### src/rtl/log2_pwl_interp_if.sv
// Streaming sample interface for the log2 piecewise-linear evaluator.
// Carries the input handshake (i_valid/o_ready/i_x) and the output
// handshake (o_valid/i_ready/o_y).
//   master : the side that supplies samples and consumes results
//   slave  : the evaluator itself
interface log2_pwl_interp_if #(
  parameter int BW_X = 8,
  parameter int BW_W = 10
);
  logic            i_valid;
  logic            o_ready;
  logic [BW_X-1:0] i_x;
  logic            o_valid;
  logic            i_ready;
  logic [BW_W-1:0] o_y;

  modport master (
    output i_valid, i_x, i_ready,
    input  o_ready, o_valid, o_y
  );

  modport slave (
    input  i_valid, i_x, i_ready,
    output o_ready, o_valid, o_y
  );
endinterface

### src/rtl/log2_pwl_interp.sv
// Piecewise-linear function evaluator on a log2-spaced knot grid
// (knots at x = 2^k, k = 0..BW_X), three-stage pipeline with
// valid/ready flow control and a runtime-programmable knot table.
//
// Ports:
//   clk          clock
//   rst_n        synchronous active-low reset (clears pipe and table)
//   bus          sample stream (slave side): i_valid/o_ready/i_x in,
//                o_valid/i_ready/o_y out
//   i_cfg_we     knot table write enable
//   i_cfg_addr   knot index; indices above BW_X are ignored
//   i_cfg_wdata  knot value
module log2_pwl_interp #(
  parameter int BW_X = 8,
  parameter int BW_W = 10,
  parameter int BW_A = 4
) (
  input  logic                   clk,
  input  logic                   rst_n,
  log2_pwl_interp_if.slave       bus,
  input  logic                   i_cfg_we,
  input  logic [BW_A-1:0]        i_cfg_addr,
  input  logic [BW_W-1:0]        i_cfg_wdata
);

  localparam int IW = $clog2(BW_X + 1);
  localparam int PW = BW_W + BW_X;
  localparam int SW = PW + 1;
  localparam logic [BW_A-1:0] ADDR_MAX = BW_A'(BW_X);

  logic [BW_W-1:0] tbl [0:BW_X];

  always_ff @(posedge clk) begin
    if (!rst_n) begin
      for (int j = 0; j <= BW_X; j++) tbl[j] <= '0;
    end else if (i_cfg_we && (i_cfg_addr <= ADDR_MAX)) begin
      tbl[IW'(i_cfg_addr)] <= i_cfg_wdata;
    end
  end

  // Flow control: a stage moves when it is empty or its successor moves.
  logic v1, v2, v3;
  logic adv1, adv2, adv3;

  assign adv3        = !v3 || bus.i_ready;
  assign adv2        = !v2 || adv3;
  assign adv1        = !v1 || adv2;
  assign bus.o_ready = adv1;
  assign bus.o_valid = v3;

  // Segment select. x == 0 falls out as k = 0, f = 0, which yields T[0]
  // through the regular datapath, so it needs no special case.
  logic [IW-1:0]   k_in;
  logic [BW_X-1:0] pow_in;
  logic [BW_X-1:0] f_in;

  always_comb begin
    k_in = '0;
    for (int i = 0; i < BW_X; i++) begin
      if (bus.i_x[i]) k_in = IW'(i);
    end
    pow_in = BW_X'(1) << k_in;
    f_in   = bus.i_x & ~pow_in;
  end

  // S1: segment index, fraction and the two knots bracketing it.
  // The table is read in the accept cycle, so a same-edge write is not seen.
  logic [IW-1:0]   k1;
  logic [BW_X-1:0] f1;
  logic [BW_W-1:0] tlo1, thi1;

  always_ff @(posedge clk) begin
    if (!rst_n) begin
      v1   <= 1'b0;
      k1   <= '0;
      f1   <= '0;
      tlo1 <= '0;
      thi1 <= '0;
    end else if (adv1) begin
      v1 <= bus.i_valid;
      if (bus.i_valid) begin
        k1   <= k_in;
        f1   <= f_in;
        tlo1 <= tbl[k_in];
        thi1 <= tbl[k_in + IW'(1)];
      end
    end
  end

  // S2: weighted knot products. 2^k - f never exceeds 2^(BW_X-1).
  logic [BW_X-1:0] w_lo;
  logic [IW-1:0]   k2;
  logic [PW-1:0]   plo2, phi2;

  assign w_lo = (BW_X'(1) << k1) - f1;

  always_ff @(posedge clk) begin
    if (!rst_n) begin
      v2   <= 1'b0;
      k2   <= '0;
      plo2 <= '0;
      phi2 <= '0;
    end else if (adv2) begin
      v2 <= v1;
      if (v1) begin
        k2   <= k1;
        plo2 <= PW'(tlo1) * PW'(w_lo);
        phi2 <= PW'(thi1) * PW'(f1);
      end
    end
  end

  // S3: round half up, renormalise by 2^k. The sum is a convex
  // combination of two BW_W-bit knots, so truncation loses nothing.
  logic [SW-1:0]   rnd;
  logic [SW-1:0]   sum;
  logic [BW_W-1:0] y_next;
  logic [BW_W-1:0] y3;

  always_comb begin
    rnd    = (k2 == '0) ? '0 : (SW'(1) << (k2 - IW'(1)));
    sum    = SW'(plo2) + SW'(phi2) + rnd;
    y_next = BW_W'(sum >> k2);
  end

  always_ff @(posedge clk) begin
    if (!rst_n) begin
      v3 <= 1'b0;
      y3 <= '0;
    end else if (adv3) begin
      v3 <= v2;
      if (v2) y3 <= y_next;
    end
  end

  assign bus.o_y = y3;

endmodule

### src/flat_wrapper.sv
// flat-port wrapper written by rule: the top's interface ports become plain ports
module log2_pwl_interp_flat 
#(
  parameter int BW_X = 8,
  parameter int BW_W = 10,
  parameter int BW_A = 4
)
  (clk, rst_n, i_cfg_we, i_cfg_addr, i_cfg_wdata, bus_i_valid, bus_i_x, bus_i_ready, bus_o_ready, bus_o_valid, bus_o_y);
  log2_pwl_interp_if #(.BW_X(BW_X), .BW_W(BW_W)) bus_i ();
  input  logic clk;
  input  logic rst_n;
  input  logic i_cfg_we;
  input  logic [BW_A-1:0] i_cfg_addr;
  input  logic [BW_W-1:0] i_cfg_wdata;
  input wire logic [$bits(bus_i.i_valid)-1:0] bus_i_valid;
  input wire logic [$bits(bus_i.i_x)-1:0] bus_i_x;
  input wire logic [$bits(bus_i.i_ready)-1:0] bus_i_ready;
  output wire logic [$bits(bus_i.o_ready)-1:0] bus_o_ready;
  output wire logic [$bits(bus_i.o_valid)-1:0] bus_o_valid;
  output wire logic [$bits(bus_i.o_y)-1:0] bus_o_y;
  assign bus_i.i_valid = bus_i_valid;
  assign bus_i.i_x = bus_i_x;
  assign bus_i.i_ready = bus_i_ready;
  assign bus_o_ready = bus_i.o_ready;
  assign bus_o_valid = bus_i.o_valid;
  assign bus_o_y = bus_i.o_y;
  log2_pwl_interp #(.BW_X(BW_X), .BW_W(BW_W), .BW_A(BW_A)) u_core (.clk(clk), .rst_n(rst_n), .bus(bus_i), .i_cfg_we(i_cfg_we), .i_cfg_addr(i_cfg_addr), .i_cfg_wdata(i_cfg_wdata));
endmodule
### config.mk
export PLATFORM = asap7
export DESIGN_NAME = log2_pwl_interp_flat
export DESIGN_NICKNAME = d
export VERILOG_FILES = /design/src/rtl/log2_pwl_interp_if.sv /design/src/rtl/log2_pwl_interp.sv /design/src/flat_wrapper.sv
export SDC_FILE = /design/constraint.sdc
export NUM_CORES = 1
export LEC_CHECK = 0
export BUFFER_PORTS_ARGS = -buffer_cell BUFx4_ASAP7_75t_R
export CAP_MARGIN = 10
export CORE_MARGIN = 2
export CORE_UTILIZATION = 45
export CORNER = BC
export CTS_BUF_LIST = BUFx8_ASAP7_75t_R BUFx16f_ASAP7_75t_R
export DETAILED_ROUTE_END_ITERATION = 8
export PLACE_DENSITY_LB_ADDON = 0.15
export SLEW_MARGIN = 20
export SYNTH_ARGS = -nofsm -noshare
export SYNTH_HDL_FRONTEND = slang
export SYNTH_SLANG_ARGS = --single-unit
### constraint.sdc
# times in ps, capacitances in fF
create_clock -name clk -period 849 [get_ports clk]
set_clock_uncertainty 10 [all_clocks]
set_input_delay 127.35 -clock clk [delete_from_list [all_inputs] [get_ports clk]]
set_output_delay 127.35 -clock clk [all_outputs]
set_load 2 [all_outputs]
==> results.tsv, run 1 <==
metric	value	unit
flow.area_growth_from_synthesis	2.65	%
num_antenna_cells	0	
period_share	94.3	%
clockPowerShare	37.2	%
place_hpwl	3.65	mm
numPlacedInstances	2000	
total_switching_power	302	µW
drt_iter0_drc	488	
critPathRequiredTime	893	ps
ys_async_sr_fraction	0	%
drt-pass1-iter-count	4	
postSynth.topFlopCell	DFFHQNx1_ASAP7_75t_R	
cts.htree.levels	4	
vias_per_cell	7.73	
hold_viol	0	
initial_core_util	46.1	%
portBuffers	38	
grt_first_pass_wirelength	7.85	mm
gr-total-overflow	0	
worstSetupStartpointType	flip-flop	
drt.antenna.violating_nets	0	
timing.hold.worst.class	reg -> reg	
cts-root-buf	BUFx8_ASAP7_75t_R	
power.combinational.fraction	27.1	%
track_usage	8.75	%
timing_max_transition_violations_final	0	
drc	0	
routed-via-count	15700	
post_cts.resized_instances	0	
worst_slew_pin_slew	233	ps
vdd_ir_drop_max	0.00234	V
switching_share	31.9	%
r2r_setup_slack	48	ps
timing.critical_path.from	u_core.k1[1]	
post-cts-setup-buffer-count	0	
clkSinkCount	170	
finalSetupViolations	0	
largest_area_contributor_in_the_netlist	DFFHQNx1_ASAP7_75t_R	
syn_avg_cell_area	0.116	µm²
cts_tree	done	
ioPinCount	39	
fill_count	2521	
rsz0062_at_grt	false	
fmaxAchievable	1250	MHz
synth.yosys.warnings	4	
post_synth_inst_count	1935	
path_max_fanout	12	
power_density	4110	nW/µm²
worst_setup_hold_path_clk_slew	13	ps
endpoint	u_core.plo2[16]	
final_cell_mix	316 x INVx1_ASAP7_75t_R, 184 x AO21x1_ASAP7_75t_R, 170 x DFFHQNx1_ASAP7_75t_R, 166 x NOR2x1_ASAP7_75t_R, 121 x AND3x1_ASAP7_75t_R	
maximum_number_of_pins_on_one_net_before_global_route_repair	84	
synth.net_count	2067	
cts-root-to-sink-buffers	2	
die_area	691	µm²
share_of_the_core_filled_with_cells	47.3	%
netlist_area	224	µm²
ff2ff_path_depth	27	
gp_congestion	0.584	
netlist-cell-type-count	47	
routed_wirelength	5.03	mm
post-synth-top-area-fraction	22.2	%
timing_worst_setup_path_type	reg -> reg	
slew_headroom	27.1	%
worstSkewPairLatency	66	ps
synth_seq_area_share	22.2	%
routedWlPerCell	2.47	µm
die_h	26.3	µm
layout_commonest_cell	INVx1_ASAP7_75t_R	
post-route-min-period	801	ps
cts_hold_buf	0	
r2r_end	u_core.plo2[16]	
max-cap-violations	0	
total_negative_setup_slacks	0	ps
fin_worst_hold_slack	30.8	ps
power.internal	642	µW
worst_setup_path_end_kind	flip-flop	
postSynthRegisterBits	170	
worst_r2r_startpoint	u_core.k1[1]	
layout-drive-gt1-share	31.3	%
std_cell_rows	81	
critPathArrivalTime	845	ps
final-instance-count-excl-fill	2032	
floorplan.core_area	485	µm²
power_leakage	0.162	µW
synth_area_leaders	DFFHQNx1_ASAP7_75t_R 22%, FAx1_ASAP7_75t_R 9.6%, AO21x1_ASAP7_75t_R 7.2%	
outcome	finished, final reports clean	
sequentialPowerShare	35.6	%
nNetsFinal	1989	
cts_inserted_buffers	17	
die-width	26.3	µm
grt_pass1_vias	14200	
[power by group through the flow]
| stage | registers, µW | clock network (µW) | logic [µW] |
|---|---|---|---|
| 2_1_floorplan | 332 | 0 | 246 |
| 3_3_place_gp | 346 | 0 | 254 |
| 3_5_place_dp | 346 | 0 | 256 |
| 4_1_cts | 337 | 355 | 256 |
| 5_1_grt | 338 | 365 | 267 |
| 6_report | 336 | 352 | 256 |
[how the worst min path moves through the flow]
stage	startpoint	to	slack (ps)	cells past startpoint
2_1_floorplan	u_core.bus.o_y[1]	u_core.bus.o_y[1]	29	1
3_3_place_gp	u_core.bus.o_y[4]	u_core.bus.o_y[4]	30	1
3_5_place_dp	u_core.bus.o_y[1]	u_core.bus.o_y[1]	30	1
4_1_cts	u_core.bus.o_y[4]	u_core.bus.o_y[4]	31	1
5_1_grt	u_core.bus.o_y[4]	u_core.bus.o_y[4]	34	1
6_report	u_core.bus.o_y[4]	u_core.bus.o_y[4]	31	1
[through the flow]
step           power [µW]  cell area [µm²]  setup WS [ps]
5_1_grt               970              230           16.3
2_1_floorplan         578              224            113
3_3_place_gp          600              222           68.7
4_1_cts               948              230           53.7
3_5_place_dp          602              222           57.5
6_report              944              230           48.5
[critical path, stage by stage (launching register included)]
cell and delay [ps]:
DFFHQNx1_ASAP7_75t_R 63, INVx1_ASAP7_75t_R 41, OR3x1_ASAP7_75t_R 30, FAx1_ASAP7_75t_R 38, OA21x2_ASAP7_75t_R 25, AO21x1_ASAP7_75t_R 11
AO33x2_ASAP7_75t_R 27, AOI211x1_ASAP7_75t_R 24, AND2x2_ASAP7_75t_R 38, NOR2x1_ASAP7_75t_R 16, FAx1_ASAP7_75t_R 31, INVx1_ASAP7_75t_R 15
FAx1_ASAP7_75t_R 30, INVx1_ASAP7_75t_R 15, FAx1_ASAP7_75t_R 31, INVx1_ASAP7_75t_R 15, FAx1_ASAP7_75t_R 82, OA211x2_ASAP7_75t_R 43
AO21x1_ASAP7_75t_R 16, OR2x2_ASAP7_75t_R 19, MAJx2_ASAP7_75t_R 21, MAJx2_ASAP7_75t_R 24, OA21x2_ASAP7_75t_R 19, OA21x2_ASAP7_75t_R 17
OA22x2_ASAP7_75t_R 20, MAJx2_ASAP7_75t_R 24, OA211x2_ASAP7_75t_R 23, AO211x2_ASAP7_75t_R 16
[registers in the layout (all words and copies together) (netlist names)]
register,flops
u_core.phi2,17
u_core.tlo1,10
u_core.thi1,10
u_core.f1,7
u_core.k1,3
u_core.k2,3
u_core.v2,1
u_core.bus.o_valid,1
u_core.tbl,90
u_core.v1,1
u_core.bus.o_y,10
u_core.plo2,17
[cells in the mapped netlist, drive strengths merged, types with 23 or more instances]
library cell  instances
BUF                 143
NAND2                71
AO221                23
MAJ                  30
OR2                  53
XNOR2                97
INV                 314
AND2                110
AND3                121
FA                  105
OA22                 26
OA211               102
DFFHQN              170
OA21                 41
NOR2                166
OR3                  47
AO21                184
XOR2                 32
[area by class of cell]
cell class	count	area, µm²	area share [%]
clock buffers	19	5.80	2.53
multi-input cells	1307	150	65.1
tie cells	1	0.0437	0.0190
well taps	162	4.72	2.06
flip-flops and latches	170	49.6	21.6
inverters	314	13.7	5.99
repair buffers	46	4.58	1.99
clock inverters	13	1.56	0.679
[metal layers]
metal  wire length (µm)  vias to the layer above  track usage, %
M4                  387                       53            2.05
M2                 1980                     8910            20.3
M3                 2600                      789            18.7
M7                    0                        -               0
M6                    3                        0               0
M5                   58                        4            1.19
M1                    -                     5954               -
[cell families after synthesis]
group / Yosys count / share of synthesized area (%)
AOI/OAI and AO/OA: 442 / 22.3
adders and majority gates: 135 / 11.3
buffers and inverters: 457 / 10.9
other: 1 / 0.0196
xor gates and xnor gates: 129 / 9.28
and+or+nand+nor: 601 / 23.9
DFF: 170 / 22.2
(Power assumes the default switching activity.)
==> inputs of run 2 (changes only) <==
--- a/config.mk
+++ b/config.mk
@@ -5,8 +5,8 @@
 export SDC_FILE = /design/constraint.sdc
 export NUM_CORES = 1
 export LEC_CHECK = 0
-export BUFFER_PORTS_ARGS = -buffer_cell BUFx4_ASAP7_75t_R
-export CAP_MARGIN = 10
+export BUFFER_PORTS_ARGS = -buffer_cell BUFx2_ASAP7_75t_R
+export CAP_MARGIN = 20
 export CORE_MARGIN = 2
 export CORE_UTILIZATION = 45
 export CORNER = BC
==> results.tsv, run 2 (synthesis gave the netlist of run 1 again) <==
metric	value	unit	change
crit_path_top_delay_cell	FAx1_ASAP7_75t_R		
timing.critical_path.from	u_core.k1[1]		
fill_count	2567		+1.8%
slowest_delay	81	ps	about the same
grt_pass1_vias	14000		-1.3%
gr-total-overflow	0		unchanged
path_max_fanout	12		unchanged
largest_reg_by_ff_count	u_core.tbl		
m4_length	355	µm	-8.3%
final-instance-count-excl-fill	2031		-0.049%
max-cap-violations	0		unchanged
drt-m2-wl	1.98	mm	+0.10%
die_area	691	µm²	unchanged
fmaxAchievable	1250	MHz	+0.44%
vdd_ir_drop_max	0.00245	V	+4.6%
grt_first_pass_wirelength	7.75	mm	-1.3%
total_negative_setup_slacks	0	ps	unchanged
ioPinCount	39		unchanged
worst_r2r_startpoint	u_core.k1[1]		
maximum_number_of_pins_on_one_net_before_global_route_repair	116		+38%
worstSkewPairLatency	74	ps	+8 ps
post_cts.resized_instances	0		unchanged
routed-via-count	15700		-0.31%
worst_slew_pin_slew	236	ps	+2.32 ps
slew_headroom	26.4	%	-0.73 points
cts-root-buf	BUFx8_ASAP7_75t_R		
die-width	26.3	µm	unchanged
timing.hold.worst.class	reg -> reg		
timing_worst_setup_path_type	reg -> reg		
power_leakage	0.160	µW	-0.79%
largest_register_ffs	90		unchanged
cts_hold_buf	0		unchanged
vias_per_cell	7.71		-0.26%
drt_iter0_drc	495		+1.4%
die_h	26.3	µm	unchanged
worst_setup_hold_path_clk_slew	15	ps	+2 ps
min-delay-start	u_core.tbl[8][2]		
timing_max_transition_violations_final	0		unchanged
fin_worst_hold_slack	30.9	ps	+0.127 ps
final_total_power	947	µW	+0.26%
portBuffers	38		unchanged
post-cts-setup-buffer-count	0		unchanged
numPlacedInstances	1999		-0.050%
route.top_layer_used	M5		
num_antenna_cells	0		unchanged
track_usage	8.63	%	-0.12 points
timing.critical_path.mode_cell	FAx1_ASAP7_75t_R		
outcome	finished, final reports clean		
power_density	4140	nW/µm²	+0.64%
initial_core_util	46.1	%	unchanged
critPathRequiredTime	889	ps	-4 ps
period_share	93.9	%	-0.41 points
cts_inserted_buffers	17		unchanged
final_cell_mix	316 x INVx1_ASAP7_75t_R, 184 x AO21x1_ASAP7_75t_R, 170 x DFFHQNx1_ASAP7_75t_R, 166 x NOR2x1_ASAP7_75t_R, 121 x AND3x1_ASAP7_75t_R		
drt-pass1-iter-count	4		unchanged
total_length_of_routed_m3_wires	2.62	mm	+0.88%
worstSetupStartpointType	flip-flop		
gp_congestion	0.575		-1.5%
layout_commonest_cell	INVx1_ASAP7_75t_R		
routed_wirelength	5.01	mm	-0.26%
rsz0062_at_grt	false		
std_cell_rows	81		unchanged
layout_top_registers	u_core.tbl (90), u_core.phi2 (17), u_core.plo2 (17)		
power.internal	648	µW	+0.85%
layout-drive-gt1-share	31.2	%	-0.037 points
hold_viol	0		unchanged
drt.antenna.violating_nets	0		unchanged
cts.htree.levels	4		unchanged
finalSetupViolations	0		unchanged
flow.area_growth_from_synthesis	2.27	%	
nNetsFinal	1988		-0.050%
floorplan.core_area	485	µm²	unchanged
sequentialPowerShare	35.6	%	about the same
drc	0		unchanged
post-route-min-period	797	ps	-3.49 ps
critPathArrivalTime	837	ps	-7 ps
cts_tree	done		
total_switching_power	299	µW	-0.97%
switching_share	31.5	%	-0.39 points
worst_setup_path_end_kind	flip-flop		
clkSinkCount	170		unchanged
power.combinational.fraction	26.7	%	-0.4 points
routedWlPerCell	2.47	µm	-0.21%
place_hpwl	3.65	mm	-0.16%
cts-root-to-sink-buffers	2		unchanged
clockPowerShare	37.7	%	+0.5 points
[run 2: metrics by stage]
step	setup slack [ps]	util (%)	instance area, µm²
floorplan	113	-	224
global placement	71.6	45.6	221
detailed placement	58.6	45.6	221
CTS	56.1	47.1	229
global route	26.4	47.1	229
finish	52.0	47.1	229
[run 2: layer usage]
metal / GRT usage (%) / up-vias
M7: 0 / -
M6: 0 / 0
M5: 1.17 / 0
M4: 1.67 / 34
M3: 18.7 / 723
M2: 20.1 / 8950
M1: - / 5955
[run 2: final cells by class]
type | count | area, µm² | area share (%)
well taps | 162 | 4.72 | 2.07
multi-input cells | 1307 | 150 | 65.4
clock buffers | 20 | 5.98 | 2.61
inverters | 314 | 13.7 | 6.01
flip-flops and latches | 170 | 49.6 | 21.7
tie cells | 1 | 0.0437 | 0.0191
clock inverters | 12 | 1.66 | 0.727
repair buffers | 45 | 3.44 | 1.50
[run 2: worst paths after layout]
kind / endpoint / slack [ps] / depth (start not counted)
setup / recovery: u_core.plo2[16] / 52 / 27
hold / removal: u_core.thi1[2] / 31 / 2
setup reg to reg: u_core.plo2[16] / 52 / 27
hold reg to reg: u_core.thi1[2] / 31 / 2
[run 2: critical path, delay by kind of cell, from the launching register on]
family / cells / cell delay (ps)
buffers and inverters: 4 / 85
AND/OR/NAND/NOR: 4 / 104
flip-flops: 1 / 63
AO/OA/AOI/OAI: 11 / 241
adder cells (fa/ha/maj): 8 / 280
[run 2: power by group through the flow]
| stage | combinational [µW] | sequential [µW] | clock [µW] |
|---|---|---|---|
| 2_1_floorplan | 246 | 332 | 0 |
| 4_1_cts | 253 | 338 | 357 |
| 3_5_place_dp | 253 | 347 | 0 |
| 3_3_place_gp | 251 | 347 | 0 |
| 6_report | 253 | 337 | 357 |
| 5_1_grt | 264 | 338 | 371 |
==> inputs of run 3 (changes only) <==
--- a/config.mk
+++ b/config.mk
@@ -8,7 +8,7 @@
 export BUFFER_PORTS_ARGS = -buffer_cell BUFx2_ASAP7_75t_R
 export CAP_MARGIN = 20
 export CORE_MARGIN = 2
-export CORE_UTILIZATION = 45
+export CORE_UTILIZATION = 44
 export CORNER = BC
 export CTS_BUF_LIST = BUFx8_ASAP7_75t_R BUFx16f_ASAP7_75t_R
 export DETAILED_ROUTE_END_ITERATION = 8
==> results.tsv, run 3 (synthesis gave the netlist of run 1 again) <==
metric	value	unit	change
std_cell_rows	82		+1.2%
timing_max_transition_violations_final	0		unchanged
worstHoldPathCells	1		-1
die-width	26.5	µm	+0.96%
timing_worst_setup_path_type	reg -> reg		
final_cell_mix	314 x INVx1_ASAP7_75t_R, 184 x AO21x1_ASAP7_75t_R, 170 x DFFHQNx1_ASAP7_75t_R, 166 x NOR2x1_ASAP7_75t_R, 121 x AND3x1_ASAP7_75t_R		
fmaxAchievable	1260	MHz	+0.43%
total_negative_setup_slacks	0	ps	unchanged
sequentialPowerShare	35.5	%	about the same
timing.hold.worst.class	reg -> reg		
largest_register_ffs	90		unchanged
crit_family	adder cells		
slowest_delay	79	ps	-2 ps
cts-root-buf	BUFx8_ASAP7_75t_R		
gp_congestion	0.583		+1.4%
layout_commonest_cell	INVx1_ASAP7_75t_R		
grt_pass1_vias	14300		+1.9%
clockPowerShare	37.8	%	about the same
max-cap-violations	0		unchanged
drt.antenna.violating_nets	0		unchanged
m4_length	372	µm	+4.8%
slew_headroom	25.5	%	-0.85 points
crit_path_top_delay_cell	FAx1_ASAP7_75t_R		
total_length_of_routed_m3_wires	2.63	mm	+0.30%
layout-drive-gt1-share	31.4	%	+0.11 points
switching_share	32.3	%	+0.80 points
place_hpwl	3.65	mm	about the same
drt-m2-wl	2.00	mm	+1.3%
period_share	93.5	%	-0.40 points
drt_iter0_drc	446		-9.9%
finalSetupViolations	0		unchanged
maximum_number_of_pins_on_one_net_before_global_route_repair	150		+29%
floorplan.core_area	497	µm²	+2.5%
ff2ff_path_depth	27		unchanged
critPathRequiredTime	895	ps	+6 ps
grt_first_pass_wirelength	7.80	mm	+0.74%
cts_hold_buf	0		unchanged
ioPinCount	39		unchanged
timing.hold.worst_endpoint	u_core.bus.o_y[4]		
post-route-min-period	794	ps	-3.41 ps
r2r_end	u_core.plo2[16]		
cts-root-to-sink-buffers	2		unchanged
cts_tree	done		
largest_reg_by_ff_count	u_core.tbl		
timing.critical_path.mode_cell	FAx1_ASAP7_75t_R		
track_usage	8.68	%	+0.047 points
clkSinkCount	170		unchanged
vdd_ir_drop_max	0.00182	V	-25%
layout_top_registers	u_core.tbl (90), u_core.phi2 (17), u_core.plo2 (17)		
post_cts.resized_instances	0		unchanged
routed-via-count	15700		+0.038%
hold_viol	0		unchanged
crit_cells	27		unchanged
post-cts-setup-buffer-count	0		unchanged
total_switching_power	307	µW	+2.9%
initial_core_util	45.0	%	-1.1 points
power_density	4160	nW/µm²	+0.43%
routed_wirelength	5.09	mm	+1.5%
drc	0		unchanged
drt-pass1-iter-count	4		unchanged
worst_setup_path_end_kind	flip-flop		
power.combinational.fraction	26.7	%	about the same
flow.area_growth_from_synthesis	2.24	%	about the same
num_antenna_cells	0		unchanged
cts.htree.levels	4		unchanged
worst_setup_hold_path_clk_slew	11	ps	-4 ps
cts_inserted_buffers	17		unchanged
nNetsFinal	1988		unchanged
worstPathBufferInverterCount	4		unchanged
gr-total-overflow	0		unchanged
outcome	finished, final reports clean		
worst_r2r_startpoint	u_core.k1[1]		
routedWlPerCell	2.50	µm	+1.4%
power_leakage	0.161	µW	about the same
r2r_setup_slack	55	ps	+3 ps
min-delay-start	u_core.bus.o_y[4]		
worstSetupStartpointType	flip-flop		
path_max_fanout	12		unchanged
worstSkewPairLatency	63	ps	-11 ps
vias_per_cell	7.71		about the same
die_area	705	µm²	+1.9%
worst_slew_pin_slew	238	ps	+2.72 ps
die_h	26.5	µm	+0.96%
portBuffers	38		unchanged
power.internal	643	µW	-0.77%
rsz0062_at_grt	false		
critPathArrivalTime	840	ps	+2 ps
share_of_the_core_filled_with_cells	46.0	%	-1.1 points
-- run 3: cell count changes in the layout (fill, tap and decap cells not counted) --
cell                      delta
INVx8_ASAP7_75t_R            +1
CKINVDCx5p33_ASAP7_75t_R     -2
INVx5_ASAP7_75t_R            -2
BUFx8_ASAP7_75t_R            -1
INVx6_ASAP7_75t_R            +3
CKINVDCx6p67_ASAP7_75t_R     +1
INVx1_ASAP7_75t_R            -2
INVx3_ASAP7_75t_R            +2
-- run 3: worst max path at each step --
| stage | start | endpoint |
|---|---|---|
| 3_3_place_gp | u_core.k1[1] | u_core.plo2[16] |
| 6_report | u_core.k1[1] | u_core.plo2[16] |
| 5_1_grt | u_core.k1[1] | u_core.plo2[16] |
| 4_1_cts | u_core.k1[1] | u_core.plo2[16] |
| 3_5_place_dp | u_core.k1[1] | u_core.plo2[16] |
| 2_1_floorplan | u_core.k1[0] | u_core.plo2[16] |
-- run 3: layout make-up --
cell class / count / area, µm²
Fill cell: 2599 / 269
Clock buffer: 19 / 5.80
Inverter: 314 / 13.7
Sequential cell: 170 / 49.6
Multi-Input combinational cell: 1307 / 150
Timing Repair Buffer: 45 / 3.44
Clock inverter: 13 / 1.72
Tap cell: 164 / 4.78
Tie cell: 1 / 0.0437
-- run 3: through the flow --
step	hold slack, ps	setup slack, ps	total power [µW]	cell area, µm²	std cells
2_1_floorplan	29.0	113	578	224	1935
3_3_place_gp	30.7	68.3	599	221	2001
3_5_place_dp	30.5	58.5	600	221	2001
4_1_cts	31.3	58.3	954	229	2033
5_1_grt	32.7	26.4	977	229	2033
6_report	30.8	55.4	950	229	2033
-- run 3: power by group through the flow --
stage	logic, µW	registers, µW	clock network (µW)
4_1_cts	253	338	363
3_3_place_gp	252	347	0
5_1_grt	265	338	374
2_1_floorplan	246	332	0
6_report	254	337	359
3_5_place_dp	253	347	0
-- run 3: routing by layer --
layer	vias to the layer above	part of all wire [%]	global-route usage (%)
M1	5948	-	-
M2	8938	39	20.0
M3	737	52	18.3
M4	45	7.3	1.72
M5	0	1.5	1.84
M6	0	0	0
M7	-	0	0
